$ cat src/rtl/conv_sched_pkg.sv
// Shared types and constants for the conv layer scheduler.
// Timeout support is enabled by defining CONV_SCHED_TIMEOUT_EN.
package conv_sched_pkg;

    typedef enum logic [1:0] {
        eIDLE   = 2'd0,
        eSTREAM = 2'd1,
        eWAIT   = 2'd2,
        eDONE   = 2'd3
    } state_e;

    function automatic int frame_words(input int height, input int width);
        return height * width;
    endfunction

endpackage

$ cat src/rtl/conv_layer_scheduler_up_counter_enabled.sv
// Saturation-free up counter with synchronous clear and enable.
// Width is sized so INPUT_MAX itself is representable.
module up_counter_enabled #(
    parameter int INPUT_MAX = 128
) (
    input  logic                           clk_i,
    input  logic                           reset_i,
    input  logic                           clear_i,
    input  logic                           en_i,
    output logic [$clog2(INPUT_MAX+1)-1:0] count_o
);

    localparam int W = $clog2(INPUT_MAX + 1);

    logic [W-1:0] count_q;
    logic [W-1:0] count_d;

    always_comb begin
        count_d = count_q;
        if (clear_i)
            count_d = '0;
        else if (en_i)
            count_d = count_q + W'(1);
    end

    always_ff @(posedge clk_i) begin
        if (reset_i)
            count_q <= '0;
        else
            count_q <= count_d;
    end

    assign count_o = count_q;

endmodule

$ cat src/rtl/conv_layer_scheduler.sv
// Frame sequencer for a bank of lockstep convolution kernels.
// Optional watchdog: define CONV_SCHED_TIMEOUT_EN.
module conv_layer_scheduler
    import conv_sched_pkg::*;
#(
    parameter int NUM_KERNELS        = 4,
    parameter int INPUT_LAYER_HEIGHT = 64,
    parameter int KERNEL_WIDTH       = 2,
    parameter int WORD_SIZE          = 16,
    parameter int TIMEOUT_CYCLES     = 1024
) (
    input  logic                        clk_i,
    input  logic                        reset_i,
    input  logic                        start_i,
    input  logic                        valid_i,
    output logic                        ready_o,
    input  logic signed [WORD_SIZE-1:0] data_i,
    output logic [NUM_KERNELS-1:0]      conv_start_o,
    output logic [NUM_KERNELS-1:0]      conv_valid_o,
    input  logic [NUM_KERNELS-1:0]      conv_ready_i,
    output logic signed [WORD_SIZE-1:0] conv_data_o,
    input  logic [NUM_KERNELS-1:0]      conv_valid_i,
    output logic [NUM_KERNELS-1:0]      conv_yumi_o,
    output logic                        valid_o,
    input  logic                        yumi_i,
    output logic                        busy_o,
    output logic                        error_o
);

    localparam int FRAME_WORDS =
        frame_words(INPUT_LAYER_HEIGHT, KERNEL_WIDTH);
    localparam int CW = $clog2(FRAME_WORDS + 1);

    state_e                 state_q;
    logic [NUM_KERNELS-1:0] mask_q;
    logic                   valid_q;
    logic                   busy_q;
    logic [CW-1:0]          count;

    logic                   all_ready;
    logic                   start_go;
    logic                   xfer;
    logic                   last_xfer;
    logic                   consume;
    logic [NUM_KERNELS-1:0] mask_all;
    logic                   frame_done;

`ifdef CONV_SCHED_TIMEOUT_EN
    localparam int WD_W = $clog2(TIMEOUT_CYCLES + 1);
    logic [WD_W-1:0] wd_q;
    logic            error_q;
`endif

    // Handshake strobes are gated by reset so a mid-frame reset
    // never leaks a start, valid or yumi pulse to the kernels.
    always_comb begin
        all_ready  = &conv_ready_i;
        start_go   = !reset_i && (state_q == eIDLE) && start_i;
        xfer       = !reset_i && (state_q == eSTREAM)
                     && valid_i && all_ready;
        last_xfer  = xfer && (count == CW'(FRAME_WORDS - 1));
        consume    = !reset_i && (state_q == eDONE) && yumi_i;
        mask_all   = mask_q | conv_valid_i;
        frame_done = &mask_all;
    end

    up_counter_enabled #(
        .INPUT_MAX(FRAME_WORDS)
    ) u_word_cnt (
        .clk_i  (clk_i),
        .reset_i(reset_i),
        .clear_i(start_go || consume),
        .en_i   (xfer),
        .count_o(count)
    );

    always_ff @(posedge clk_i) begin
        if (reset_i) begin
            state_q <= eIDLE;
            mask_q  <= '0;
            valid_q <= 1'b0;
            busy_q  <= 1'b0;
`ifdef CONV_SCHED_TIMEOUT_EN
            wd_q    <= '0;
            error_q <= 1'b0;
`endif
        end else begin
            unique case (state_q)
                eIDLE: begin
                    if (start_i) begin
                        state_q <= eSTREAM;
                        mask_q  <= '0;
                        busy_q  <= 1'b1;
                    end
                end
                eSTREAM: begin
                    mask_q <= mask_all;
`ifdef CONV_SCHED_TIMEOUT_EN
                    wd_q   <= '0;
`endif
                    if (last_xfer)
                        state_q <= eWAIT;
                end
                eWAIT: begin
                    mask_q <= mask_all;
                    if (frame_done) begin
                        state_q <= eDONE;
                        valid_q <= 1'b1;
                    end
`ifdef CONV_SCHED_TIMEOUT_EN
                    else if (wd_q == WD_W'(TIMEOUT_CYCLES - 1)) begin
                        state_q <= eDONE;
                        valid_q <= 1'b1;
                        error_q <= 1'b1;
                    end else begin
                        wd_q <= wd_q + WD_W'(1);
                    end
`endif
                end
                eDONE: begin
                    if (yumi_i) begin
                        state_q <= eIDLE;
                        mask_q  <= '0;
                        valid_q <= 1'b0;
                        busy_q  <= 1'b0;
                    end
                end
            endcase
        end
    end

    assign ready_o      = !reset_i && (state_q == eSTREAM) && all_ready;
    assign conv_start_o = {NUM_KERNELS{start_go}};
    assign conv_valid_o = {NUM_KERNELS{xfer}};
    assign conv_yumi_o  = {NUM_KERNELS{consume}};
    assign conv_data_o  = data_i;
    assign valid_o      = valid_q;
    assign busy_o       = busy_q;
`ifdef CONV_SCHED_TIMEOUT_EN
    assign error_o      = error_q;
`else
    assign error_o      = 1'b0;
`endif

endmodule

$ cat config.mk
export PLATFORM = asap7
export DESIGN_NAME = conv_layer_scheduler
export DESIGN_NICKNAME = d
export VERILOG_FILES = /design/src/rtl/conv_sched_pkg.sv /design/src/rtl/conv_layer_scheduler_up_counter_enabled.sv /design/src/rtl/conv_layer_scheduler.sv
export SDC_FILE = /design/constraint.sdc
export NUM_CORES = 1
export LEC_CHECK = 0
export BUFFER_PORTS_ARGS = -buffer_cell BUFx2_ASAP7_75t_R
export CAP_MARGIN = 20
export CORE_ASPECT_RATIO = 1.2
export CORE_MARGIN = 3
export CORE_UTILIZATION = 40
export CORNER = BC
export DETAILED_ROUTE_END_ITERATION = 7
export GPL_TIMING_DRIVEN = 1
export PLACE_DENSITY = 0.78
export SYNTH_ARGS = -nofsm -noshare
export SYNTH_HDL_FRONTEND = slang
export SYNTH_SLANG_ARGS = --single-unit
$ cat constraint.sdc
# times in ps, capacitances in fF
create_clock -name clk_i -period 440 [get_ports clk_i]
set_input_delay 22 -clock clk_i [delete_from_list [all_inputs] [get_ports clk_i]]
set_output_delay 22 -clock clk_i [all_outputs]
set_load 0.5 [all_outputs]
==> results of run 1 <==
==> stage by stage <==
stage | std cells | utilization [%]
floorplan | 134 | -
detailed placement | 175 | 44.2
CTS | 180 | 45.3
global placement | 175 | 44.2
global route | 180 | 45.3
finish | 180 | 45.3
==> cell type report <==
cell class	count	share of cell area [%]
clock buffers	4	2.04
inverters	17	4.60
multi-input cells	66	43.9
flip-flops and latches	16	28.3
well taps	48	8.50
tie cells	1	0.265
repair buffers	28	12.4
==> state kept, by name, indices dropped and copies added (netlist names) <==
name / count
valid_o: 1
mask_q: 4
busy_o: 1
state_q: 2
u_word_cnt.count_o: 8
==> worst max-delay path, delay by kind of cell, from the launching register on <==
family	cells	cell delay (ps)
AND/OR/NAND/NOR	2	54
flip-flops	1	67
buffers and inverters	2	44
==> metal layers <==
| metal | share of wire (%) | vias to the layer above | GRT usage, % |
|---|---|---|---|
| M1 | - | 405 | - |
| M2 | 30 | 499 | 4.34 |
| M3 | 37 | 56 | 4.25 |
| M4 | 23 | 45 | 3.41 |
| M5 | 10 | 8 | 1.73 |
| M6 | 0.29 | 0 | 0.164 |
| M7 | 0 | - | 0 |
==> logic make-up (layout without fill, tap and decap cells) <==
logic type	Yosys count	count (layout)	share of synthesized area (%)
buffers and inverters	51	49	23.2
AND/OR/NAND/NOR	36	36	23.7
AO/OA/AOI/OAI	28	28	20.6
flip-flops	16	16	30.0
XOR/XNOR	2	2	2.16
other	1	1	0.281
==> cells in the final DEF, fill, tap and decap left out, drive strengths merged, types with 2 or more instances in the layout <==
cell and n:
OR3 5, DFFHQN 16, BUF 32, OR2 2, XNOR2 2, NOR2 2
OAI21 2, AND2 7, OA31 2, NAND2 5, AO21 10, OA21 6
INV 17, AND3 6, OA22 2, OA211 2, AND4 5, AOI21 3
==> power by group through the flow <==
| stage | Combinational [W] | Clock [W] | Sequential, W |
|---|---|---|---|
| floorplan | 0.0000177 | 0 | 0.0000593 |
| global placement | 0.0000163 | 0 | 0.0000600 |
| detailed placement | 0.0000165 | 0 | 0.0000601 |
| CTS | 0.0000168 | 0.0000334 | 0.0000579 |
| global route | 0.0000176 | 0.0000349 | 0.0000579 |
| finish | 0.0000167 | 0.0000329 | 0.0000579 |
==> path summary, 6_finish.rpt <==
| kind | endpoint | slack [ps] |
|---|---|---|
| hold reg to reg | u_word_cnt.count_o[6] | 43 |
| setup / recovery | conv_valid_o[2] | 218 |
| hold / removal | state_q[1] | 11 |
| setup reg to reg | u_word_cnt.count_o[0] | 261 |
==> impl_table.tex, run 1 <==
\begin{tabular}{lr}
\hline
Metric & Value \\
\hline
\multicolumn{2}{l}{\textbf{Timing}} \\
\quad Smallest hold slack & around 11 ps \\
\quad Final setup slack of the worst path & 218 ps \\
\quad Relative slew slack & around four fifths \\
\quad Worst setup skew after layout & 2.48 ps \\
\quad Final worst-path cycle share & about half \\
\quad Hold Fails Final Rpt & 0 \\
\quad Setup TNS & 0 ps \\
\quad Shortest period the worst path allows & 222 ps \\
\quad Number of endpoints failing setup at the final stage & 0 \\
\quad Unrepaired setup endpoints after global routing & no \\
\quad Highest clock rate & 4.51 GHz \\
\quad Pin slew with the least headroom to its limit & $\sim$69 ps \\
\quad Number of pins with negative max-slew slack in the final report & 0 \\
\multicolumn{2}{l}{\textbf{Final layout}} \\
\quad Finished Cell Area & 16.5 um2 \\
\quad Number of inserted diodes & 0 \\
\quad Nets & between 150 and 200 \\
\quad Count of fill cells added during filler insertion & 170 \\
\quad Sequential cell area in the final layout & roughly 4.7 um2 \\
\quad Fraction of final layout cells with drive strength greater than 1 & 44.7\% \\
\quad Syn-to-layout area delta & 6.01\% \\
\quad Multi-input gate area in the final layout & between 7 and 8 um2 \\
\multicolumn{2}{l}{\textbf{Critical path}} \\
\quad Setup crit start & state\_q[0] \\
\quad Maximum fanout encountered on the critical timing path & 11 \\
\quad Crit Reg-Reg Startpoint & state\_q[0] \\
\quad Number of cells traversed by the worst register-to-register path & 5 \\
\quad CP peak stage delay & 67 ps \\
\quad Crit path launch type & flop \\
\quad Kind of critical path & flop to output pin \\
\quad Crit path DAT & $\sim$200 ps \\
\quad Worst Setup End Kind & output pin \\
\quad Slowest stage cell, crit path & DFFHQNx1 \\
\quad Cell-by-cell trace of the critical path & NOR2x2 > NAND3x2 > INVx1 > BUFx2 \\
\quad Data required time at the worst endpoint & 418 ps \\
\multicolumn{2}{l}{\textbf{Placed design}} \\
\quad Half-perimeter wire length after detailed placement & 295 um \\
\quad Final GP Congestion & 0.481 \\
\quad Cell Area, Placed & between 15 and 20 um2 \\
\quad Count of port buffers added during placement & 27 \\
\quad Setup slack at placement & approximately 260 ps \\
\multicolumn{2}{l}{\textbf{Global routing}} \\
\quad Grt total ovfl & 0 \\
\quad Pin count of the biggest net entering global routing & 12 \\
\quad Via count of the first global-routing pass & 1001 \\
\quad First-pass GRT wire length & 512 um \\
\quad Overall Global Routing Usage & 2.73\% \\
\multicolumn{2}{l}{\textbf{Route}} \\
\quad M2 Wirelength & $\sim$100 um \\
\quad Number of nets with antenna violations after detailed routing & 0 \\
\quad Total M3 wirelength after detailed routing & 126 um \\
\quad M4 routed WL & 79 um \\
\quad Number of DRC violations after detailed-routing iteration 0 & 39 \\
\quad Post-DR wirelength/cell & 1.91 um \\
\quad Total vias in the final route & about 1000 \\
\quad Detail-routed via count per cell & 5.63 \\
\quad Detailed Routing Iterations Pass 1 & 2 \\
\quad Total wire length & 344 um \\
\quad DRC violation count after routing & 0 \\
\multicolumn{2}{l}{\textbf{Synthesis}} \\
\quad Cell count after synthesis & 134 \\
\quad Synthesized area per cell & roughly 0.12 um2 \\
\quad Number of warnings issued by yosys & 1 \\
\quad Biggest area consumer among synthesized cells & DFFHQNx1 \\
\quad Fraction of registers with async set or reset after synthesis & 0\% \\
\quad Post-Synthesis Cell Area & 15.5 um2 \\
\quad Dominant cells by area after synthesis & DFFHQNx1 30\%, BUFx2 14\%, AO21x1 5.6\% \\
\quad Fraction of synthesized cell area taken by the top area cell type & between 30\% and 40\% \\
\quad \#FFs+latches synth & 16 \\
\quad Cell with the most instances after synthesis & BUFx2 \\
\quad Main synth FF type & DFFHQNx1 \\
\quad Distinct cell type count after synthesis & 32 \\
\quad Seq/Total Area, Yosys & 30.0\% \\
\quad Net count of the mapped netlist & around 160 \\
\quad Cell types with the highest counts after synthesis & 29 x BUFx2, 16 x DFFHQNx1, 16 x INVx1, 10 x AO21x1 \\
\multicolumn{2}{l}{\textbf{Run status}} \\
\quad Status & completed \\
\multicolumn{2}{l}{\textbf{Power and ir drop}} \\
\quad Net switching fraction of the power & between 20\% and 30\% \\
\quad Internal power consumption & 0.0000797 W \\
\quad Part of the power in combinational logic & 15.5\% \\
\quad Net switching power of the design & 0.0000277 W \\
\quad Maximum ir drop on the vdd rail & $\sim$2500 uV \\
\quad Power density over the cells & 6520 nW/um2 \\
\quad Static Leak & between 9 and 10 nW \\
\quad Total Power Consumption & about 0.00011 W \\
\quad Share of power burned in registers & 53.9\% \\
\quad Clock share of power & 30.6\% \\
\multicolumn{2}{l}{\textbf{CTS}} \\
\quad Insertion delay of the later-clocked pin in the worst-skew pair & 33 ps \\
\quad Clock Root Buffer & BUFx2 \\
\quad Count of cells resized by post-cts repair & 0 \\
\quad Clock transition time at the flip-flop clock pins of the worst setup and hold paths & about 22 ps \\
\quad TritonCTS clock tree & done \\
\quad Maximum buffer depth of the clock tree & 2 \\
\quad Level count of the clock H-tree & 1 \\
\quad CTS buffer count & 3 \\
\quad Total number of clock tree sinks & 16 \\
\quad Post-CTS setup-driven buffer insertion count & 0 \\
\quad Number of hold-repair buffers added at the cts stage & 1 \\
\multicolumn{2}{l}{\textbf{Floorplan}} \\
\quad Effective utilization at floorplan & 42.7\% \\
\quad Total die area & 150 um2 \\
\quad Standard-cell row count & 24 \\
\quad I/O pins & 61 \\
\quad Core area & between 30 and 40 um2 \\
\quad Vertical die dimension & 12.8 um \\
\quad Die Width & roughly 12 um \\
\multicolumn{2}{l}{\textbf{Worst hold path}} \\
\quad Hold/Removal Path Class & input pin to flop \\
\quad Worst hold path startpoint & reset\_i \\
\quad Depth of the worst hold-timing path & 3 \\
\multicolumn{2}{l}{\textbf{Run}} \\
\quad Number of maximum-capacitance constraint violations & 0 \\
\hline
\end{tabular}
Power figures use the tool's default switching activity.
==> run 2, diff against run 1 <==
Settings changed: PLACE_DENSITY 0.78 to 0.81.
Clock period 440 ps to 187 ps, I/O delays scaled along.
==> run 2 against run 1 <==
  * Final area increased by 3.1%
  * Setup slack worse by 200 ps
  * Routed wire length increased by 0.29%
  * Sequential power up 130%
  * Register-to-register slack got worse by 240 ps
  * Total power up 140%
  * Clock power is 140% higher
  * Largest power group unchanged
  * Clock skew up 0.099 ps
  * Non-clock buffer count up 6
  * Largest cell class unchanged
  * Critical path depth did not move
  * Via count rose by 2.5%
==> impl_table.tex, run 2 (synthesis gave the netlist of run 1 again) <==
\begin{tabular}{lr}
\hline
Metric & Value \\
\hline
\multicolumn{2}{l}{\textbf{Critical path}} \\
\quad Maximum fanout encountered on the critical timing path & 7 \\
\quad CP peak stage delay & about 46 ps \\
\quad Cell-by-cell trace of the critical path & BUFx3 > INVx1 > AND3x1 > BUFx2 \\
\quad Crit path DAT & 159 ps \\
\quad Slowest stage cell, crit path & DFFHQNx2 \\
\quad Kind of critical path & flop to output pin \\
\quad Crit path launch type & flop \\
\quad Data required time at the worst endpoint & roughly 180 ps \\
\quad Worst Setup End Kind & output pin \\
\multicolumn{2}{l}{\textbf{Placed design}} \\
\quad Half-perimeter wire length after detailed placement & between 200 and 300 um \\
\quad Final GP Congestion & 0.478 \\
\quad Count of port buffers added during placement & 27 \\
\quad Setup slack at placement & between 15 and 20 ps \\
\multicolumn{2}{l}{\textbf{Final layout}} \\
\quad Max reg flops & 8 \\
\quad Count of fill cells added during filler insertion & 185 \\
\quad Most frequent standard cell in the layout excluding fill and tap cells & BUFx2 \\
\quad Fraction of final layout cells with drive strength greater than 1 & 48.6\% \\
\quad Nets & 168 \\
\quad Syn-to-layout area delta & 9.29\% \\
\quad Number of inserted diodes & 0 \\
\quad Top library cells by usage in the layout, fill and taps aside & 34 x BUFx2, 16 x INVx1, 14 x DFFHQNx1 \\
\multicolumn{2}{l}{\textbf{CTS}} \\
\quad Insertion delay of the later-clocked pin in the worst-skew pair & 33 ps \\
\quad TritonCTS clock tree & done \\
\quad Level count of the clock H-tree & 1 \\
\quad Maximum buffer depth of the clock tree & 2 \\
\quad Clock transition time at the flip-flop clock pins of the worst setup and hold paths & 22 ps \\
\quad CTS buffer count & 3 \\
\quad Total number of clock tree sinks & 16 \\
\quad Clock Root Buffer & BUFx2 \\
\multicolumn{2}{l}{\textbf{Route}} \\
\quad Detail-routed via count per cell & roughly 5.6 \\
\quad Total wire length & approximately 350 um \\
\quad Number of DRC violations after detailed-routing iteration 0 & 12 \\
\quad Number of nets with antenna violations after detailed routing & 0 \\
\quad DRC violation count after routing & 0 \\
\quad Detailed Routing Iterations Pass 1 & 2 \\
\quad Total vias in the final route & 1038 \\
\quad Post-DR wirelength/cell & about 1.9 um \\
\multicolumn{2}{l}{\textbf{Run}} \\
\quad Number of maximum-capacitance constraint violations & 0 \\
\multicolumn{2}{l}{\textbf{Timing}} \\
\quad Hold Fails Final Rpt & 0 \\
\quad Number of pins with negative max-slew slack in the final report & 0 \\
\quad Highest clock rate & 5.93 GHz \\
\quad Number of endpoints failing setup at the final stage & 0 \\
\quad Unrepaired setup endpoints after global routing & no \\
\quad Worst setup skew after layout & 2.58 ps \\
\quad Final setup slack of the worst path & $\sim$18 ps \\
\quad Relative slew slack & 83.3\% \\
\quad Shortest period the worst path allows & between 150 and 200 ps \\
\quad Setup TNS & 0 ps \\
\quad Pin slew with the least headroom to its limit & about 54 ps \\
\quad Final worst-path cycle share & between 90\% and 100\% \\
\multicolumn{2}{l}{\textbf{Floorplan}} \\
\quad Vertical die dimension & 12.8 um \\
\quad Die Width & 11.7 um \\
\quad Standard-cell row count & 24 \\
\quad Core area & 36.4 um2 \\
\quad Effective utilization at floorplan & 42.7\% \\
\quad I/O pins & 61 \\
\quad Total die area & roughly 150 um2 \\
\multicolumn{2}{l}{\textbf{Power and ir drop}} \\
\quad Total Power Consumption & 0.000256 W \\
\quad Net switching fraction of the power & 25.8\% \\
\quad Static Leak & about 10 nW \\
\quad Power density over the cells & 15100 nW/um2 \\
\quad Share of power burned in registers & 53.0\% \\
\quad Maximum ir drop on the vdd rail & 5450 uV \\
\quad Net switching power of the design & 0.0000661 W \\
\quad Internal power consumption & 0.000190 W \\
\quad Clock share of power & slightly above 30\% \\
\quad Part of the power in combinational logic & 16.6\% \\
\multicolumn{2}{l}{\textbf{Global routing}} \\
\quad First-pass GRT wire length & about 520 um \\
\quad Via count of the first global-routing pass & 997 \\
\quad Overall Global Routing Usage & 2.76\% \\
\quad Grt total ovfl & 0 \\
\quad Pin count of the biggest net entering global routing & 12 \\
\multicolumn{2}{l}{\textbf{Worst hold path}} \\
\quad Hold/Removal Path Class & input pin to flop \\
\multicolumn{2}{l}{\textbf{Run status}} \\
\quad Status & completed \\
\hline
\end{tabular}
-- run 2: cell count changes in the layout (fill, tap and decap cells not counted), sizes merged --
cell / before / now
BUF: 32 / 38
-- run 2: worst paths after layout --
kind                          from                     to  slack [ps]  cells past startpoint
min                conv_valid_i[2]              mask_q[2]         0.7                      3
max                     state_q[1]         conv_yumi_o[3]          18                      4
min reg2reg  u_word_cnt.count_o[6]  u_word_cnt.count_o[6]          43                      1
max reg2reg             state_q[0]             state_q[0]          21                      5
-- run 2: critical path, delay by kind of cell, from the launching register on --
family | cells | cell delay, ps
buffers and inverters | 3 | 52
DFF | 1 | 46
and+or+nand+nor | 1 | 26
-- run 2: layer usage --
metal | share of wire (%) | wire length (um) | vias to the layer above | GRT usage (%)
M1 | - | - | 417 | -
M4 | 22 | 77 | 41 | 3.41
M3 | 38 | 130 | 65 | 4.21
M6 | 0 | 0 | 0 | 0.0411
M2 | 30 | 105 | 513 | 4.66
M5 | 9.0 | 31 | 2 | 1.62
M7 | 0 | 0 | - | 0
-- run 2: cell type report --
class / instances / area, um2 / share of cell area (%)
multi-input combinational: 66 / 7.23 / 42.6
sequential: 16 / 4.69 / 27.6
inverter: 17 / 0.758 / 4.46
tie: 1 / 0.0437 / 0.258
timing repair buffer: 34 / 2.52 / 14.8
clock buffer: 4 / 0.335 / 1.97
tap: 48 / 1.40 / 8.24
-- run 2: metrics by stage --
stage               hold WS, ps  area (um2)  instances  util (%)
detailed placement         18.7        16.2        176      44.4
CTS                       0.942        17.0        186      46.7
floorplan                  18.8        15.5        134         -
finish                    0.670        17.0        186      46.7
global placement           18.7        16.2        176      44.4
global route              0.431        17.0        186      46.7
-- run 2: power groups by stage --
stage / Clock (W) / Combinational, W / Sequential, W
after floorplan: 0 / 0.0000415 / 0.000139
final: 0.0000779 / 0.0000424 / 0.000136
after global routing: 0.0000832 / 0.0000447 / 0.000136
after CTS: 0.0000789 / 0.0000428 / 0.000136
after detailed placement: 0 / 0.0000404 / 0.000141
after global placement: 0 / 0.0000399 / 0.000140
-- run 2: repair_timing --
action                     CTS  global route
setup endpoints to repair    4             0
gates resized for setup      2             0
hold endpoints to repair     2             0
hold buffers                 4             0
setup buffers                2             0
==> run 3, diff against run 2 <==
Settings changed: BUFFER_PORTS_ARGS -buffer_cell BUFx2_ASAP7_75t_R to not set, DONT_BUFFER_PORTS set to 1, PLACE_DENSITY 0.81 to 0.66, SKIP_LAST_GASP set to 1.
==> run 3 against run 2 <==
  * Sequential power about the same
  * Critical endpoint is now conv_valid_o[0]
  * Final area down 3.8%
  * Sequential cell count unchanged
  * Fmax down 5.6%
  * Clock-buffer cell count unchanged
  * First-iteration DRC count down 58%
  * Non-clock buffer count down 10
==> impl_table.tex, run 3 (synthesis gave the netlist of run 1 again) <==
\begin{tabular}{lr}
\hline
Metric & Value \\
\hline
\multicolumn{2}{l}{\textbf{Power and ir drop}} \\
\quad Static Leak & 9.70 nW \\
\quad Maximum ir drop on the vdd rail & between 7000 and 8000 uV \\
\quad Power density over the cells & 15600 nW/um2 \\
\multicolumn{2}{l}{\textbf{Final layout}} \\
\quad Number of inserted diodes & 0 \\
\quad Fraction of final layout cells with drive strength greater than 1 & 44.5\% \\
\quad Top library cells by usage in the layout, fill and taps aside & 18 x BUFx2, 16 x INVx1, 14 x DFFHQNx1 \\
\quad Final core utilization & 44.9\% \\
\quad Nets & roughly 160 \\
\quad Syn-to-layout area delta & 5.16\% \\
\quad Finished Cell Area & 16.3 um2 \\
\quad Max reg flops & 8 \\
\quad Fin cells & 176 \\
\quad Most frequent standard cell in the layout excluding fill and tap cells & BUFx2 \\
\multicolumn{2}{l}{\textbf{Route}} \\
\quad Post-DR wirelength/cell & between 1.5 and 2 um \\
\quad Detail-routed via count per cell & 5.81 \\
\quad Total M3 wirelength after detailed routing & 140 um \\
\quad M4 routed WL & 51 um \\
\quad Total wire length & 344 um \\
\quad DRC violation count after routing & 0 \\
\quad Total vias in the final route & 1022 \\
\quad Number of DRC violations after detailed-routing iteration 0 & 5 \\
\quad Detailed Routing Iterations Pass 1 & 2 \\
\quad M2 Wirelength & $\sim$90 um \\
\quad Number of nets with antenna violations after detailed routing & 0 \\
\multicolumn{2}{l}{\textbf{CTS}} \\
\quad TritonCTS clock tree & done \\
\quad CTS buffer count & 3 \\
\quad Insertion delay of the later-clocked pin in the worst-skew pair & 33 ps \\
\quad Maximum buffer depth of the clock tree & 2 \\
\quad Level count of the clock H-tree & 1 \\
\quad Clock transition time at the flip-flop clock pins of the worst setup and hold paths & 21 ps \\
\quad Total number of clock tree sinks & 16 \\
\quad Clock Root Buffer & BUFx2 \\
\multicolumn{2}{l}{\textbf{Critical path}} \\
\quad Data required time at the worst endpoint & 178 ps \\
\quad Kind of critical path & flop to output pin \\
\quad Crit path DAT & between 150 and 200 ps \\
\quad Worst Setup End Kind & output pin \\
\quad Number of cells traversed by the worst register-to-register path & 5 \\
\quad Reg-to-reg endpoint & state\_q[1] \\
\quad Slack of the worst reg-to-reg path & roughly 18 ps \\
\quad Maximum fanout encountered on the critical timing path & 11 \\
\quad Crit path launch type & flop \\
\quad Crit Reg-Reg Startpoint & u\_word\_cnt.count\_o[1] \\
\multicolumn{2}{l}{\textbf{Worst hold path}} \\
\quad Worst hold path startpoint & yumi\_i \\
\quad Depth of the worst hold-timing path & 3 \\
\quad Hold/Removal Path Class & input pin to flop \\
\quad Worst Hold End & u\_word\_cnt.count\_o[6] \\
\multicolumn{2}{l}{\textbf{Run}} \\
\quad Number of maximum-capacitance constraint violations & 0 \\
\multicolumn{2}{l}{\textbf{Timing}} \\
\quad Relative slew slack & approximately 84\% \\
\quad Number of endpoints failing setup at the final stage & 0 \\
\quad Number of pins with negative max-slew slack in the final report & 0 \\
\quad Pin slew with the least headroom to its limit & between 50 and 60 ps \\
\quad Worst setup skew after layout & $\sim$2.8 ps \\
\quad Smallest hold slack & 2.23 ps \\
\quad Final worst-path cycle share & 95.5\% \\
\quad Hold Fails Final Rpt & 0 \\
\quad Highest clock rate & 5.60 GHz \\
\quad Shortest period the worst path allows & $\sim$180 ps \\
\multicolumn{2}{l}{\textbf{Placed design}} \\
\quad Number of instances in the placed design & 150 \\
\quad Cell Area, Placed & 14.3 um2 \\
\quad Count of port buffers added during placement & 0 \\
\quad Final GP Congestion & $\sim$0.46 \\
\quad Half-perimeter wire length after detailed placement & about 270 um \\
\multicolumn{2}{l}{\textbf{Global routing}} \\
\quad Overall Global Routing Usage & 2.67\% \\
\quad Pin count of the biggest net entering global routing & 12 \\
\quad Grt total ovfl & 0 \\
\quad First-pass GRT wire length & 492 um \\
\quad Via count of the first global-routing pass & 976 \\
\multicolumn{2}{l}{\textbf{Floorplan}} \\
\quad Core area & 36.4 um2 \\
\quad Effective utilization at floorplan & between 40\% and 50\% \\
\quad Total die area & 150 um2 \\
\quad Vertical die dimension & $\sim$13 um \\
\quad I/O pins & 61 \\
\quad Standard-cell row count & 24 \\
\quad Die Width & 11.7 um \\
\multicolumn{2}{l}{\textbf{Run status}} \\
\quad Status & completed \\
\hline
\end{tabular}
run 3: layer usage:
metal	vias to the layer above	track usage, %	share of wire [%]
M1	398	-	-
M2	497	3.46	26
M3	58	4.75	41
M4	55	2.40	15
M5	14	2.66	17
M6	0	0.287	0.58
M7	-	0	0
run 3: per-stage QoR:
stage          TNS (ps)  setup WS, ps  total power, W
2_1_floorplan         0          31.6        0.000181
3_3_place_gp          0          13.1        0.000169
3_5_place_dp          0          9.12        0.000169
4_1_cts               0          1.69        0.000253
5_1_grt          -0.458        -0.117        0.000263
6_report              0          8.40        0.000255
run 3: worst max path at each step:
stage | startpoint | end | slack (ps) | cells after the start
after floorplan | state_q[0] | state_q[0] | 32 | 6
after global placement | state_q[0] | state_q[0] | 13 | 4
after detailed placement | state_q[0] | state_q[0] | 9 | 4
after CTS | state_q[0] | conv_valid_o[0] | 2 | 4
after global routing | state_q[0] | conv_valid_o[2] | -0.1 | 4
final | state_q[0] | conv_valid_o[0] | 8 | 4
run 3: cell type report:
cell class / count / area (um2)
flip-flops and latches: 16 / 4.69
clock buffers: 4 / 0.335
multi-input cells: 66 / 7.23
well taps: 48 / 1.40
tie cells: 1 / 0.0437
repair buffers: 24 / 1.88
fillers: 199 / 20.0
inverters: 17 / 0.758
run 3: timing repair:
| action | in CTS | in global routing |
|---|---|---|
| pin swaps | 0 | 0 |
| endpoints found under the hold margin | 14 | 1 |
| hold buffers | 14 | 1 |
| gates resized for setup | 2 | 0 |
| setup buffers | 0 | 7 |
| setup endpoints to repair | 4 | 4 |
run 3: report_power, final:
group / internal, W / switching (W)
Sequential: 0.000133 / 0.00000303
Clock: 0.0000346 / 0.0000431
Combinational: 0.0000230 / 0.0000181
run 3: critical path, stage by stage (launching register included):
cell and delay (ps):
DFFHQNx2 55, NOR2x2 19, NAND3x2 26, INVx1 17
BUFx3 18
